**src/rtl/uart_tx_scheduler_if.sv**
```systemverilog
// uart_tx_scheduler_if: requester byte handshake plus the UART transmitter register bus.
// master = scheduler side, slave = requesters/transmitter side.
interface uart_tx_scheduler_if #(parameter int NUM_REQ = 4);
    logic [NUM_REQ-1:0]   req_valid;
    logic [NUM_REQ-1:0]   req_last;
    logic [NUM_REQ-1:0]   req_ready;
    logic [8*NUM_REQ-1:0] req_data;
    logic [31:0]          uart_addr;
    logic                 uart_wr_en;
    logic [7:0]           uart_raw_data;
    logic [13:0]          uart_baud_divisor;
    logic                 uart_tx_en;
    logic                 uart_two_stop;
    logic                 uart_odd_parity;
    logic                 uart_byte_done;
    modport master (
        input  req_valid, req_last, req_data, uart_byte_done,
        output req_ready, uart_addr, uart_wr_en, uart_raw_data, uart_baud_divisor,
               uart_tx_en, uart_two_stop, uart_odd_parity
    );
    modport slave (
        output req_valid, req_last, req_data, uart_byte_done,
        input  req_ready, uart_addr, uart_wr_en, uart_raw_data, uart_baud_divisor,
               uart_tx_en, uart_two_stop, uart_odd_parity
    );
endinterface

```
**src/rtl/uart_tx_scheduler.sv**
```systemverilog
// uart_tx_scheduler: round-robin, packet-granular sharing of one UART transmitter with FIFO credit tracking.
// Define UART_SCHED_TIMEOUT_EN to release a grant whose requester stays idle for TIMEOUT_CYC cycles.
module uart_tx_scheduler #(
    parameter int          NUM_REQ     = 4,
    parameter int          FIFO_DEPTH  = 8,
    parameter logic [31:0] DATA_ADDR   = 32'd0,
    parameter logic [31:0] CTRL_ADDR   = 32'd1,
    parameter logic [31:0] BAUD_ADDR   = 32'd3,
    parameter int          TIMEOUT_CYC = 64
) (
    input  logic                clk,
    input  logic                reset,
    input  logic                cfg_start_i,
    input  logic [13:0]         cfg_baud_i,
    input  logic                cfg_two_stop_i,
    input  logic                cfg_odd_parity_i,
    output logic                cfg_done_o,
    output logic                grant_valid_o,
    output logic [2:0]          grant_id_o,
    uart_tx_scheduler_if.master bus
);
    localparam int            CW   = $clog2(FIFO_DEPTH + 1);
    localparam logic [CW-1:0] FULL = CW'(FIFO_DEPTH);
    localparam logic [3:0]    NR   = 4'(NUM_REQ);

    typedef enum logic [2:0] {UNCFG, CFG_BAUD, CFG_CTRL, ARB, SEND} state_e;
    state_e state_q, state_d;

    logic [7:0]    valid_pad, last_pad;
    logic [63:0]   data_pad;
    logic [2:0]    rr_q, rr_d, gnt_q, gnt_d, pick;
    logic [3:0]    s;
    logic          any_valid, cur_valid, accept, timeout, release_g, cfg_go;
    logic [CW-1:0] credit_q, credit_d;
    logic [13:0]   baud_q;
    logic          two_stop_q, odd_q;
    logic          tx_en_q, tx_en_d, wr_en_q, wr_en_d;
    logic          cfg_done_q, cfg_done_d, gvalid_q, gvalid_d;
    logic [31:0]   addr_q, addr_d;
    logic [7:0]    data_q, data_d;

    assign valid_pad = 8'(bus.req_valid);
    assign last_pad  = 8'(bus.req_last);
    assign data_pad  = 64'(bus.req_data);
    assign cur_valid = valid_pad[gnt_q];
    assign accept    = state_q == SEND && cur_valid && credit_q != '0;
    assign release_g = (accept && last_pad[gnt_q]) || timeout;
    assign cfg_go    = cfg_start_i && (state_q == UNCFG || state_q == ARB);

`ifdef UART_SCHED_TIMEOUT_EN
    localparam int TW = $clog2(TIMEOUT_CYC + 1);
    logic [TW-1:0] idle_q;
    // Counts idle cycles of the granted requester; the TIMEOUT_CYC-th idle cycle releases the grant.
    assign timeout = state_q == SEND && !cur_valid && idle_q == TW'(TIMEOUT_CYC - 1);
    always_ff @(posedge clk)
        if (reset || state_q != SEND || accept || timeout) idle_q <= '0;
        else if (!cur_valid) idle_q <= idle_q + TW'(1);
`else
    assign timeout = 1'b0;
`endif

    // First valid requester at or after the rr pointer; lowest offset wins.
    always_comb begin
        pick      = '0;
        any_valid = 1'b0;
        s         = '0;
        for (int k = NUM_REQ - 1; k >= 0; k--) begin
            s = {1'b0, rr_q} + 4'(k);
            if (s >= NR) s = s - NR;
            if (valid_pad[s[2:0]]) begin
                pick      = s[2:0];
                any_valid = 1'b1;
            end
        end
    end

    always_ff @(posedge clk) state_q <= reset ? UNCFG : state_d;

    always_comb begin
        state_d = state_q;
        case (state_q)
            UNCFG:    state_d = cfg_start_i ? CFG_BAUD : UNCFG;
            CFG_BAUD: state_d = CFG_CTRL;
            CFG_CTRL: state_d = ARB;
            ARB:      state_d = cfg_start_i ? CFG_BAUD : any_valid ? SEND : ARB;
            SEND:     state_d = release_g ? ARB : SEND;
            default:  state_d = UNCFG;
        endcase
    end

    // Bus outputs are registered: each decision shows up on the bus the following cycle.
    always_comb begin
        wr_en_d    = state_q == CFG_BAUD || state_q == CFG_CTRL || accept;
        addr_d     = state_q == CFG_BAUD ? BAUD_ADDR : state_q == CFG_CTRL ? CTRL_ADDR : accept ? DATA_ADDR : '0;
        data_d     = accept ? data_pad[{gnt_q, 3'b000} +: 8] : '0;
        tx_en_d    = tx_en_q || state_q == CFG_CTRL;
        cfg_done_d = cfg_done_q || state_q == CFG_CTRL;
        gvalid_d   = state_d == SEND;
        gnt_d      = state_q == ARB && state_d == SEND ? pick : gnt_q;
        rr_d       = release_g ? (gnt_q == 3'(NUM_REQ - 1) ? 3'd0 : gnt_q + 3'd1) : rr_q;
        credit_d   = cfg_go ? FULL
                   : accept && !bus.uart_byte_done ? credit_q - CW'(1)
                   : !accept && bus.uart_byte_done && credit_q != FULL ? credit_q + CW'(1)
                   : credit_q;
    end

    always_ff @(posedge clk)
        if (reset) begin
            credit_q   <= FULL;
            rr_q       <= '0;
            gnt_q      <= '0;
            gvalid_q   <= 1'b0;
            cfg_done_q <= 1'b0;
            tx_en_q    <= 1'b0;
            wr_en_q    <= 1'b0;
            addr_q     <= '0;
            data_q     <= '0;
            baud_q     <= '0;
            two_stop_q <= 1'b0;
            odd_q      <= 1'b0;
        end else begin
            credit_q   <= credit_d;
            rr_q       <= rr_d;
            gnt_q      <= gnt_d;
            gvalid_q   <= gvalid_d;
            cfg_done_q <= cfg_done_d;
            tx_en_q    <= tx_en_d;
            wr_en_q    <= wr_en_d;
            addr_q     <= addr_d;
            data_q     <= data_d;
            if (cfg_go) begin
                baud_q     <= cfg_baud_i;
                two_stop_q <= cfg_two_stop_i;
                odd_q      <= cfg_odd_parity_i;
            end
        end

    for (genvar i = 0; i < NUM_REQ; i++) begin : g_ready
        assign bus.req_ready[i] = accept && gnt_q == 3'(i);
    end

    assign bus.uart_wr_en        = wr_en_q;
    assign bus.uart_addr         = addr_q;
    assign bus.uart_raw_data     = data_q;
    assign bus.uart_baud_divisor = baud_q;
    assign bus.uart_tx_en        = tx_en_q;
    assign bus.uart_two_stop     = two_stop_q;
    assign bus.uart_odd_parity   = odd_q;
    assign cfg_done_o            = cfg_done_q;
    assign grant_valid_o         = gvalid_q;
    assign grant_id_o            = gnt_q;
endmodule
```
**src/flat_wrapper.sv**
```systemverilog
// flat-port wrapper written by rule: the top's interface ports become plain ports
module uart_tx_scheduler_flat 
#(
    parameter int          NUM_REQ     = 4,
    parameter int          FIFO_DEPTH  = 8,
    parameter logic [31:0] DATA_ADDR   = 32'd0,
    parameter logic [31:0] CTRL_ADDR   = 32'd1,
    parameter logic [31:0] BAUD_ADDR   = 32'd3,
    parameter int          TIMEOUT_CYC = 64
)
  (clk, reset, cfg_start_i, cfg_baud_i, cfg_two_stop_i, cfg_odd_parity_i, cfg_done_o, grant_valid_o, grant_id_o, bus_req_valid, bus_req_last, bus_req_data, bus_uart_byte_done, bus_req_ready, bus_uart_addr, bus_uart_wr_en, bus_uart_raw_data, bus_uart_baud_divisor, bus_uart_tx_en, bus_uart_two_stop, bus_uart_odd_parity);
  uart_tx_scheduler_if #(.NUM_REQ(NUM_REQ)) bus_i ();
  input  logic clk;
  input  logic reset;
  input  logic cfg_start_i;
  input  logic [13:0] cfg_baud_i;
  input  logic cfg_two_stop_i;
  input  logic cfg_odd_parity_i;
  output logic cfg_done_o;
  output logic grant_valid_o;
  output logic [2:0] grant_id_o;
  input wire logic [$bits(bus_i.req_valid)-1:0] bus_req_valid;
  input wire logic [$bits(bus_i.req_last)-1:0] bus_req_last;
  input wire logic [$bits(bus_i.req_data)-1:0] bus_req_data;
  input wire logic [$bits(bus_i.uart_byte_done)-1:0] bus_uart_byte_done;
  output wire logic [$bits(bus_i.req_ready)-1:0] bus_req_ready;
  output wire logic [$bits(bus_i.uart_addr)-1:0] bus_uart_addr;
  output wire logic [$bits(bus_i.uart_wr_en)-1:0] bus_uart_wr_en;
  output wire logic [$bits(bus_i.uart_raw_data)-1:0] bus_uart_raw_data;
  output wire logic [$bits(bus_i.uart_baud_divisor)-1:0] bus_uart_baud_divisor;
  output wire logic [$bits(bus_i.uart_tx_en)-1:0] bus_uart_tx_en;
  output wire logic [$bits(bus_i.uart_two_stop)-1:0] bus_uart_two_stop;
  output wire logic [$bits(bus_i.uart_odd_parity)-1:0] bus_uart_odd_parity;
  assign bus_i.req_valid = bus_req_valid;
  assign bus_i.req_last = bus_req_last;
  assign bus_i.req_data = bus_req_data;
  assign bus_i.uart_byte_done = bus_uart_byte_done;
  assign bus_req_ready = bus_i.req_ready;
  assign bus_uart_addr = bus_i.uart_addr;
  assign bus_uart_wr_en = bus_i.uart_wr_en;
  assign bus_uart_raw_data = bus_i.uart_raw_data;
  assign bus_uart_baud_divisor = bus_i.uart_baud_divisor;
  assign bus_uart_tx_en = bus_i.uart_tx_en;
  assign bus_uart_two_stop = bus_i.uart_two_stop;
  assign bus_uart_odd_parity = bus_i.uart_odd_parity;
  uart_tx_scheduler #(.NUM_REQ(NUM_REQ), .FIFO_DEPTH(FIFO_DEPTH), .DATA_ADDR(DATA_ADDR), .CTRL_ADDR(CTRL_ADDR), .BAUD_ADDR(BAUD_ADDR), .TIMEOUT_CYC(TIMEOUT_CYC)) u_core (.clk(clk), .reset(reset), .cfg_start_i(cfg_start_i), .cfg_baud_i(cfg_baud_i), .cfg_two_stop_i(cfg_two_stop_i), .cfg_odd_parity_i(cfg_odd_parity_i), .cfg_done_o(cfg_done_o), .grant_valid_o(grant_valid_o), .grant_id_o(grant_id_o), .bus(bus_i));
endmodule
```
**config.mk**
```make
export PLATFORM = asap7
export DESIGN_NAME = uart_tx_scheduler_flat
export DESIGN_NICKNAME = d
export VERILOG_FILES = /design/src/rtl/uart_tx_scheduler_if.sv /design/src/rtl/uart_tx_scheduler.sv /design/src/flat_wrapper.sv
export SDC_FILE = /design/constraint.sdc
export NUM_CORES = 1
export LEC_CHECK = 0
export ABC_AREA = 1
export BUFFER_PORTS_ARGS = -buffer_cell BUFx2_ASAP7_75t_R
export CAP_MARGIN = 30
export CORE_AREA = 1 1 9.3 11.6
export CORNER = BC
export DETAILED_ROUTE_END_ITERATION = 12
export DIE_AREA = 0 0 10.3 12.6
export HOLD_SLACK_MARGIN = 3.0
export PLACE_DENSITY = 0.85
export SETUP_SLACK_MARGIN = 15.0
export SLEW_MARGIN = 5
export SYNTH_ARGS = -nofsm -noshare
export SYNTH_HDL_FRONTEND = slang
export SYNTH_SLANG_ARGS = --single-unit
```
**constraint.sdc**
```tcl
# times in ps, capacitances in fF
create_clock -name clk -period 260 [get_ports clk]
set_input_delay 39 -clock clk [delete_from_list [all_inputs] [get_ports clk]]
set_output_delay 39 -clock clk [all_outputs]
set_load 1 [all_outputs]
```
==> impl_metrics.toml, run 1 <==
[outcome]
outcome = "completed"

[critical_path]
r2r-end = "u_core.credit_q[2]"
crit_path_end_kind = "output port"
crit_path_top_delay_cell = "DFFHQNx2"
rr_worst_depth = 14
worstPathCellList = "BUFx6f, INVx6, NOR2x2, NAND2x1, NAND2x1, NOR2x1, NOR2x1, AND2x2, BUFx3"
critical_path_class = "reg -> out"
cp-start-kind = "flop"
arrival_ps = 204
critPathTopFamily = "simple AND/OR/NAND/NOR gates"
path_max_fanout = 4
crit_buf_inv = 3
r2r_setup_slack_ps = 23
r2r-start = "u_core.grant_id_o[0]"
critPathMaxStageDelay_ps = 52
required_ps = 221

[timing]
worst_pin_slew_ps = 73.04
rsz0062_at_grt = "yes"
finalHoldViolations = 0
relSlewSlack_pct = 77.17
period_share_pct = 93.39
worst_slack_ps = 17.19
fin_tns_setup_ps = 0
drv_slew = 0
skew_ps = 3.883
fmax_ghz = 4.118
finalCriticalPeriod_ps = 242.8
setup_viol = 0

[placed_design]
place_area_um2 = 44.60
io_buffer_count = 95
place_congestion = 0.5494
place_ws_ps = 21.19
dpl.hpwl_um = 623.9

[layout]
final_common_cell = "BUFx2"
area_delta_synth_final_pct = 28.94
diodes = 0
drive_gt1_share_pct = 41.61
utilization_pct = 55.93
fin_nets = 495
fin_area_um2 = 47.41
final_cell_mix = "BUFx2 (97), INVx1 (53), NAND2x1 (48)"

[pwr]
ir_worst_vdd_uv = 3923
p_leak_uw = 0.03015
finalPower_uw = 607.2
pwr_density_cell_nw_per_um2 = 12810

[floorplan]
die_h_um = 12.60
die_w_um = 10.30
dieArea_um2 = 129.8
num_rows = 38
core-area_um2 = 84.77
start_util_pct = 43.38
io_pins = 127

[route]
viasPerCell = 5.603
drc_errors = 0
drt-initial-drc-count = 42
dr_total_vias = 2863
detail-route-antenna-nets = 0
post_drt_wl_per_cell_um = 1.464
wirelength_um = 748
drtPass1Iterations = 4

[grt]
grt_pass1_vias = 2924
grt_pass1_wl_mm = 1.204
grt_usage_pct = 7.030
grt_max_degree = 34
grt_overflow_total = 0

[cts]
cts_tree = "done"
cts_buffer_depth = 2
cts_num_sinks = 41
cts-root-buf = "BUFx2"
htreeDepth = 2
path_clk_slew_ps = 30
cts_buffers = 5
clk_latency_ps = 40

[hold_path]
min_path_cells = 2
hp-start = "reset"
hp-class = "in -> reg"
hold_end = "u_core.state_q[0]"

[synthesis]
synth_warnings = 1
yosysSeqAreaShare_pct = 32.51
synthCells = 323
syn_area_um2 = 36.77
ys_types = 24
ys_seq_elements = 41
syn_avg_cell_area_um2 = 0.1138

[job]
cap_violations = 0
## cell type report
class	count	area, um2
fill	441	37.35
multi-input combinational	181	18.88
sequential	41	11.98
timing repair buffer	115	8.952
inverter	59	2.756
tap	76	2.216
tie	31	1.356
clock buffer	8	1.268
## worst register-to-register path: cells and delay by family, from the launching register on
family,cells,stage delay (ps)
simple gates,8,87
buf+inv,4,53
compound gates,1,14
fa+ha+maj,1,22
flops,1,52
## registers in the layout, indices dropped and copies added, names as in the netlist
register                      flops
u_core.bus.uart_addr              2
u_core.bus.uart_baud_divisor     14
u_core.bus.uart_odd_parity        1
u_core.bus.uart_raw_data          8
u_core.bus.uart_two_stop          1
u_core.bus.uart_tx_en             1
u_core.bus.uart_wr_en             1
u_core.cfg_done_o                 1
u_core.credit_q                   4
u_core.grant_id_o                 2
u_core.grant_valid_o              1
u_core.rr_q                       3
u_core.state_q                    2
## per-layer routing
| layer | wire, um | share of wire, % | GRT usage, % |
|---|---|---|---|
| M2 | 241 | 32 | 13.08 |
| M3 | 347 | 46 | 13.65 |
| M4 | 58 | 7.8 | 2.048 |
| M5 | 100 | 13 | 5.986 |
| M6 | 0 | 0 | 0 |
| M7 | 0 | 0 | 0 |
## cells by family (layout without fill, tap and decap cells)
| family | after synthesis | after routing | synth area share [%] |
|---|---|---|---|
| xor gates and xnor gates | 1 | 1 | 0.4758 |
| adders and majority gates | 1 | 1 | 0.5551 |
| buffers and inverters | 100 | 182 | 16.02 |
| AOI/OAI and AO/OA | 85 | 85 | 26.61 |
| DFF | 41 | 41 | 32.51 |
| and+or+nand+nor | 94 | 94 | 23.71 |
| other | 1 | 31 | 0.1190 |
## how the worst max path moves through the flow
stage                               startpoint            endpoint  slack [ps]  cells past startpoint
after global routing      u_core.grant_id_o[0]    bus_req_ready[3]           9                      9
after detailed placement  u_core.grant_id_o[0]  u_core.credit_q[2]          21                     12
after floorplan           u_core.grant_id_o[0]  u_core.credit_q[2]          12                     10
after global placement    u_core.grant_id_o[0]  u_core.credit_q[2]          24                     12
after CTS                 u_core.grant_id_o[0]    bus_req_ready[0]          16                      9
final                     u_core.grant_id_o[0]    bus_req_ready[3]          17                      9
## cell usage after synthesis
cell type,instances,area (um2)
AND2x2,10,0.8748
AND2x4,1,0.1458
AND3x1,7,0.6124
AO21x1,6,0.5249
AO22x1,18,2.362
AOI21x1,11,1.283
BUFx2,39,2.843
BUFx6f,2,0.2916
DFFHQNx1,41,11.96
FAx1,1,0.2041
INVx1,53,2.318
INVx2,3,0.1750
INVx3,2,0.1458
INVx6,1,0.1166
NAND2x1,48,4.199
NAND3x1,2,0.3208
NOR2x1,21,1.837
NOR2x2,5,0.7290
OA211x2,17,1.983
OA21x2,17,1.735
OAI21x1,15,1.750
OAI22x1,1,0.1458
TIELOx1,1,0.04374
XOR2x1,1,0.1750
## power breakdown
group | internal (uW) | switching, uW
clock | 129 | 83.0
sequential | 258 | 10.1
combinational | 64.8 | 61.6
## through the flow
stage,instances,hold WS (ps)
6_report,511,7.170
5_1_grt,511,6.109
4_1_cts,504,6.455
3_5_place_dp,488,44.92
3_3_place_gp,488,44.53
2_1_floorplan,353,33.73
## repair_timing
action | 4_1_cts | 5_1_grt
hold buffers | 0 | 0
resized for setup | 3 | 3
pin swaps | 2 | 7
setup endpoints to repair | 4 | 5
gates cloned | 0 | 0
setup buffers | 8 | 7
Note: power is estimated with default switching activity, not from simulation.
==> run 2, diff against run 1 <==
--- a/config.mk
+++ b/config.mk
@@ -6,14 +6,15 @@
 export NUM_CORES = 1
 export LEC_CHECK = 0
 export ABC_AREA = 1
-export BUFFER_PORTS_ARGS = -buffer_cell BUFx2_ASAP7_75t_R
 export CAP_MARGIN = 30
-export CORE_AREA = 1 1 9.3 11.6
+export CORE_AREA = 1 1 8.2 10.2
 export CORNER = BC
+export CTS_BUF_LIST = BUFx4_ASAP7_75t_R
 export DETAILED_ROUTE_END_ITERATION = 12
-export DIE_AREA = 0 0 10.3 12.6
+export DIE_AREA = 0 0 9.2 11.2
+export DONT_BUFFER_PORTS = 1
 export HOLD_SLACK_MARGIN = 3.0
-export PLACE_DENSITY = 0.85
+export PLACE_DENSITY = 0.87
 export SETUP_SLACK_MARGIN = 15.0
 export SLEW_MARGIN = 5
 export SYNTH_ARGS = -nofsm -noshare
==> impl_metrics.toml, run 2 (synthesis gave the netlist of run 1 again) <==
[grt]
grt_max_degree = 22
grt_pass1_wl_mm = 1.056
grt_usage_pct = 7.955
grt_pass1_vias = 2485
grt_overflow_total = 0

[route]
dr_total_vias = 2501
detail-route-antenna-nets = 0
wirelength_um = 688
drtPass1Iterations = 2
drt-initial-drc-count = 19
viasPerCell = 6.253
post_drt_wl_per_cell_um = 1.720
drc_errors = 0

[critical_path]
required_ps = 221
r2r_setup_slack_ps = 28
r2r-start = "u_core.grant_id_o[0]"
rr_worst_depth = 11
path_max_fanout = 4
worstPathCellList = "BUFx6f, NOR2x1, NAND2x1, NAND2x1, NOR2x1, NOR2x1, AND2x2"
critPathMaxStageDelay_ps = 53
crit_path_top_delay_cell = "DFFHQNx2"
r2r-end = "u_core.credit_q[2]"
crit_path_end_kind = "output port"
critical_path_class = "reg -> out"
crit_path_frequent_cell = "NOR2x1"
cp-start-kind = "flop"
arrival_ps = 198

[timing]
skew_ps = 2.111
fmax_ghz = 4.219
rsz0062_at_grt = "no"
setup_viol = 0
relSlewSlack_pct = 73.11
worst_pin_slew_ps = 86.04
finalCriticalPeriod_ps = 237.0
whs_ps = 4.794
drv_slew = 0
period_share_pct = 91.17
worst_slack_ps = 22.96
finalHoldViolations = 0
fin_tns_setup_ps = 0

[layout]
final_common_cell = "INVx1"
fin_area_um2 = 38.88
diodes = 0
largest_reg_flops = 14
drive_gt1_share_pct = 23.95
final_cell_mix = "INVx1 (53), NAND2x1 (48), DFFHQNx1 (39)"
area_delta_synth_final_pct = 5.749
fin_nets = 395
utilization_pct = 61.23

[floorplan]
num_rows = 33
io_pins = 127
die_h_um = 11.20
dieArea_um2 = 103.0
start_util_pct = 57.90
die_w_um = 9.200
core-area_um2 = 63.51

[outcome]
outcome = "completed"

[placed_design]
dpl.hpwl_um = 572.8
place_ws_ps = 20.99
place_congestion = 0.5586
io_buffer_count = 0
place_area_um2 = 37.41

[hold_path]
hp-class = "in -> reg"
hold_end = "u_core.bus.uart_baud_divisor[10]"
hp-start = "cfg_baud_i[10]"
min_path_cells = 1

[cts]
htreeDepth = 2
cts-root-buf = "BUFx4"
path_clk_slew_ps = 18
cts_tree = "done"
cts_buffer_depth = 2
cts_buffers = 5
cts_num_sinks = 41
clk_latency_ps = 42

[pwr]
p_leak_uw = 0.02326
ir_worst_vdd_uv = 3002
pwr_density_cell_nw_per_um2 = 12560

[job]
cap_violations = 0
## run 2: changes by cell type in the layout (fill, tap and decap cells not counted), sizes merged
cell / change
BUF: -103
INV: +2
## run 2: where the power goes
| group | switching [uW] | internal [uW] |
|---|---|---|
| registers | 10.2 | 259 |
| clock network | 78.4 | 49.6 |
| logic | 52.0 | 39.1 |
| total | 141 | 348 |
## run 2: metal layers
metal | global-route usage, % | up-vias | routed length [um]
M1 | - | 983 | -
M2 | 15.10 | 1239 | 215
M3 | 15.28 | 191 | 312
M4 | 3.167 | 88 | 72
M5 | 5.772 | 0 | 87
M6 | 0 | 0 | 0
M7 | 0 | - | 0
## run 2: critical path: cells and delay by family (launching register included)
kind | cells | cell delay (ps)
buf+inv | 1 | 19
flops | 1 | 53
simple gates | 6 | 82
## run 2: cell type report
cell class                      instances  area, um2
Clock buffer                            5     0.5103
Timing Repair Buffer                   15      1.341
Sequential cell                        41      11.98
Multi-Input combinational cell        181      18.88
Clock inverter                          2     0.1312
Tie cell                               31      1.356
Tap cell                               66      1.925
Fill cell                             360      24.63
Inverter                               59      2.756
## run 2: per-stage QoR
stage,instances,total power [uW]
floorplan,353,369.8
finish,400,488.3
detailed placement,384,365.9
CTS,393,487.3
global route,400,501.4
global placement,384,364.6
## run 2: worst max-delay path by stage
stage	startpoint	to	depth (start not counted)
global route	u_core.grant_id_o[0]	bus_req_ready[2]	7
CTS	u_core.grant_id_o[0]	bus_req_ready[0]	6
finish	u_core.grant_id_o[0]	bus_req_ready[2]	7
global placement	u_core.grant_id_o[0]	u_core.credit_q[2]	12
detailed placement	u_core.grant_id_o[0]	u_core.credit_q[2]	12
floorplan	u_core.grant_id_o[0]	u_core.credit_q[2]	10
## run 2: timing repair
item	CTS	global route
hold endpoints to repair	2	5
gates resized for setup	1	2
setup buffers	1	2
hold buffers	1	5
setup endpoints to repair	4	4
==> run 3, diff against run 2 <==
--- a/config.mk
+++ b/config.mk
@@ -7,14 +7,14 @@
 export LEC_CHECK = 0
 export ABC_AREA = 1
 export CAP_MARGIN = 30
-export CORE_AREA = 1 1 8.2 10.2
+export CORE_AREA = 1 1 9.6 11.9
 export CORNER = BC
 export CTS_BUF_LIST = BUFx4_ASAP7_75t_R
 export DETAILED_ROUTE_END_ITERATION = 12
-export DIE_AREA = 0 0 9.2 11.2
+export DIE_AREA = 0 0 10.6 12.9
 export DONT_BUFFER_PORTS = 1
 export HOLD_SLACK_MARGIN = 3.0
-export PLACE_DENSITY = 0.87
+export PLACE_DENSITY = 0.68
 export SETUP_SLACK_MARGIN = 15.0
 export SLEW_MARGIN = 5
 export SYNTH_ARGS = -nofsm -noshare
==> impl_metrics.toml, run 3 (synthesis gave the netlist of run 1 again) <==
[outcome]
outcome = "completed"

[pwr]
ir_worst_vdd_uv = 3381
pwr_density_cell_nw_per_um2 = 12350
p_leak_uw = 0.02367
finalPower_uw = 496.9

[cts]
path_clk_slew_ps = 19
cts_buffers = 5
cts_buffer_depth = 2
cts_num_sinks = 41
cts-root-buf = "BUFx4"
htreeDepth = 2
clk_latency_ps = 43
cts_tree = "done"

[layout]
final_common_cell = "INVx1"
regArea_um2 = 11.97
diodes = 0
drive_gt1_share_pct = 26.80
fillCellCount = 510
largest_reg_flops = 14
fin_nets = 407
multi_input_area_um2 = 18.94
area_delta_synth_final_pct = 9.397
final_cell_mix = "INVx1 (53), NAND2x1 (48), DFFHQNx1 (40)"

[critical_path]
path_max_fanout = 7
r2r-end = "u_core.credit_q[2]"
crit_path_frequent_cell = "NAND2x1"
r2r_setup_slack_ps = 28
rr_worst_depth = 12
crit_path_top_delay_cell = "DFFHQNx2"
worstPathCellList = "BUFx3, NOR2x2, NAND2x1, NAND2x1, OAI21x1, BUFx6f, NOR2x1"
required_ps = 221
r2r-start = "u_core.grant_id_o[0]"
arrival_ps = 199
critPathMaxStageDelay_ps = 58
crit_path_end_kind = "output port"
cp-start-kind = "flop"
critical_path_class = "reg -> out"

[timing]
fin_tns_setup_ps = 0
skew_ps = 2.812
finalCriticalPeriod_ps = 238.0
period_share_pct = 91.52
rsz0062_at_grt = "yes"
drv_slew = 0
fmax_ghz = 4.203
worst_slack_ps = 22.05
relSlewSlack_pct = 76.48
setup_viol = 0
finalHoldViolations = 0
worst_pin_slew_ps = 75.28

[route]
drt-initial-drc-count = 53
post_drt_wl_per_cell_um = 1.621
viasPerCell = 5.740
drc_errors = 0
detail-route-antenna-nets = 0
drtPass1Iterations = 2
dr_total_vias = 2451
wirelength_um = 692

[placed_design]
place_ws_ps = 21.70
place_congestion = 0.5463
dpl.hpwl_um = 568.1
io_buffer_count = 0

[floorplan]
core-area_um2 = 92.15
io_pins = 127
die_w_um = 10.60
num_rows = 40
die_h_um = 12.90
start_util_pct = 39.91
dieArea_um2 = 136.7

[grt]
grt_max_degree = 34
grt_pass1_vias = 2406
grt_overflow_total = 0
grt_usage_pct = 5.904
grt_pass1_wl_mm = 1.040

[hold_path]
hold_end = "u_core.bus.uart_addr[0]"
min_path_cells = 2
hp-start = "reset"
hp-class = "in -> reg"

[job]
cap_violations = 0
[run 3: per-stage QoR]
step | util [%] | hold WS (ps) | cell area, um2 | cells
after detailed placement | 40.95 | 34.47 | 37.73 | 397
after CTS | 42.22 | 3.131 | 38.90 | 410
final | 43.66 | 7.817 | 40.23 | 427
after floorplan | - | 33.73 | 38.10 | 353
after global routing | 43.66 | 6.969 | 40.23 | 427
after global placement | 40.95 | 34.50 | 37.73 | 397
[run 3: worst max path at each step]
stage	start	to	slack (ps)	cells past startpoint
after floorplan	u_core.grant_id_o[0]	u_core.credit_q[2]	12	10
after global placement	u_core.grant_id_o[0]	u_core.credit_q[2]	24	12
after detailed placement	u_core.grant_id_o[0]	u_core.credit_q[2]	22	12
after CTS	u_core.grant_id_o[0]	bus_req_ready[1]	17	7
after global routing	u_core.grant_id_o[0]	bus_req_ready[2]	14	7
final	u_core.grant_id_o[0]	bus_req_ready[1]	22	7
[run 3: where the power goes]
part           internal (uW)  switching, uW  total [uW]
registers                259           10.3         269
logic                   42.0           52.5        94.5
clock network           51.2           82.2         133
total                    352            145         497
[run 3: cell type report]
| type | instances | share of cell area, % |
|---|---|---|
| inverters | 59 | 6.850 |
| clock buffers | 5 | 1.269 |
| well taps | 80 | 5.799 |
| clock inverters | 3 | 0.5074 |
| flip-flops and latches | 41 | 29.76 |
| repair buffers | 27 | 5.364 |
| multi-input cells | 181 | 47.08 |
| tie cells | 31 | 3.371 |
[run 3: critical path, delay by kind of cell, from the launching register on]
family / cells / cell delay [ps]
DFF: 1 / 58
buffers and inverters: 2 / 41
AOI/OAI and AO/OA: 1 / 15
and+or+nand+nor: 4 / 40
[run 3: routing by layer]
layer / global-route usage, % / vias to the layer above / wire [um]
M1: - / 1008 / -
M2: 11.01 / 1188 / 225
M3: 11.22 / 164 / 314
M4: 2.654 / 91 / 73
M5: 4.436 / 0 / 78
M6: 0 / 0 / 0
M7: 0 / - / 0
[run 3: what timing repair did]
item | 4_1_cts | 5_1_grt
cloned | 0 | 0
setup endpoints to repair | 4 | 5
endpoints found under the hold margin | 3 | 15
hold buffers | 3 | 15
pin swaps | 0 | 1
setup buffers | 2 | 2
resized for setup | 2 | 1
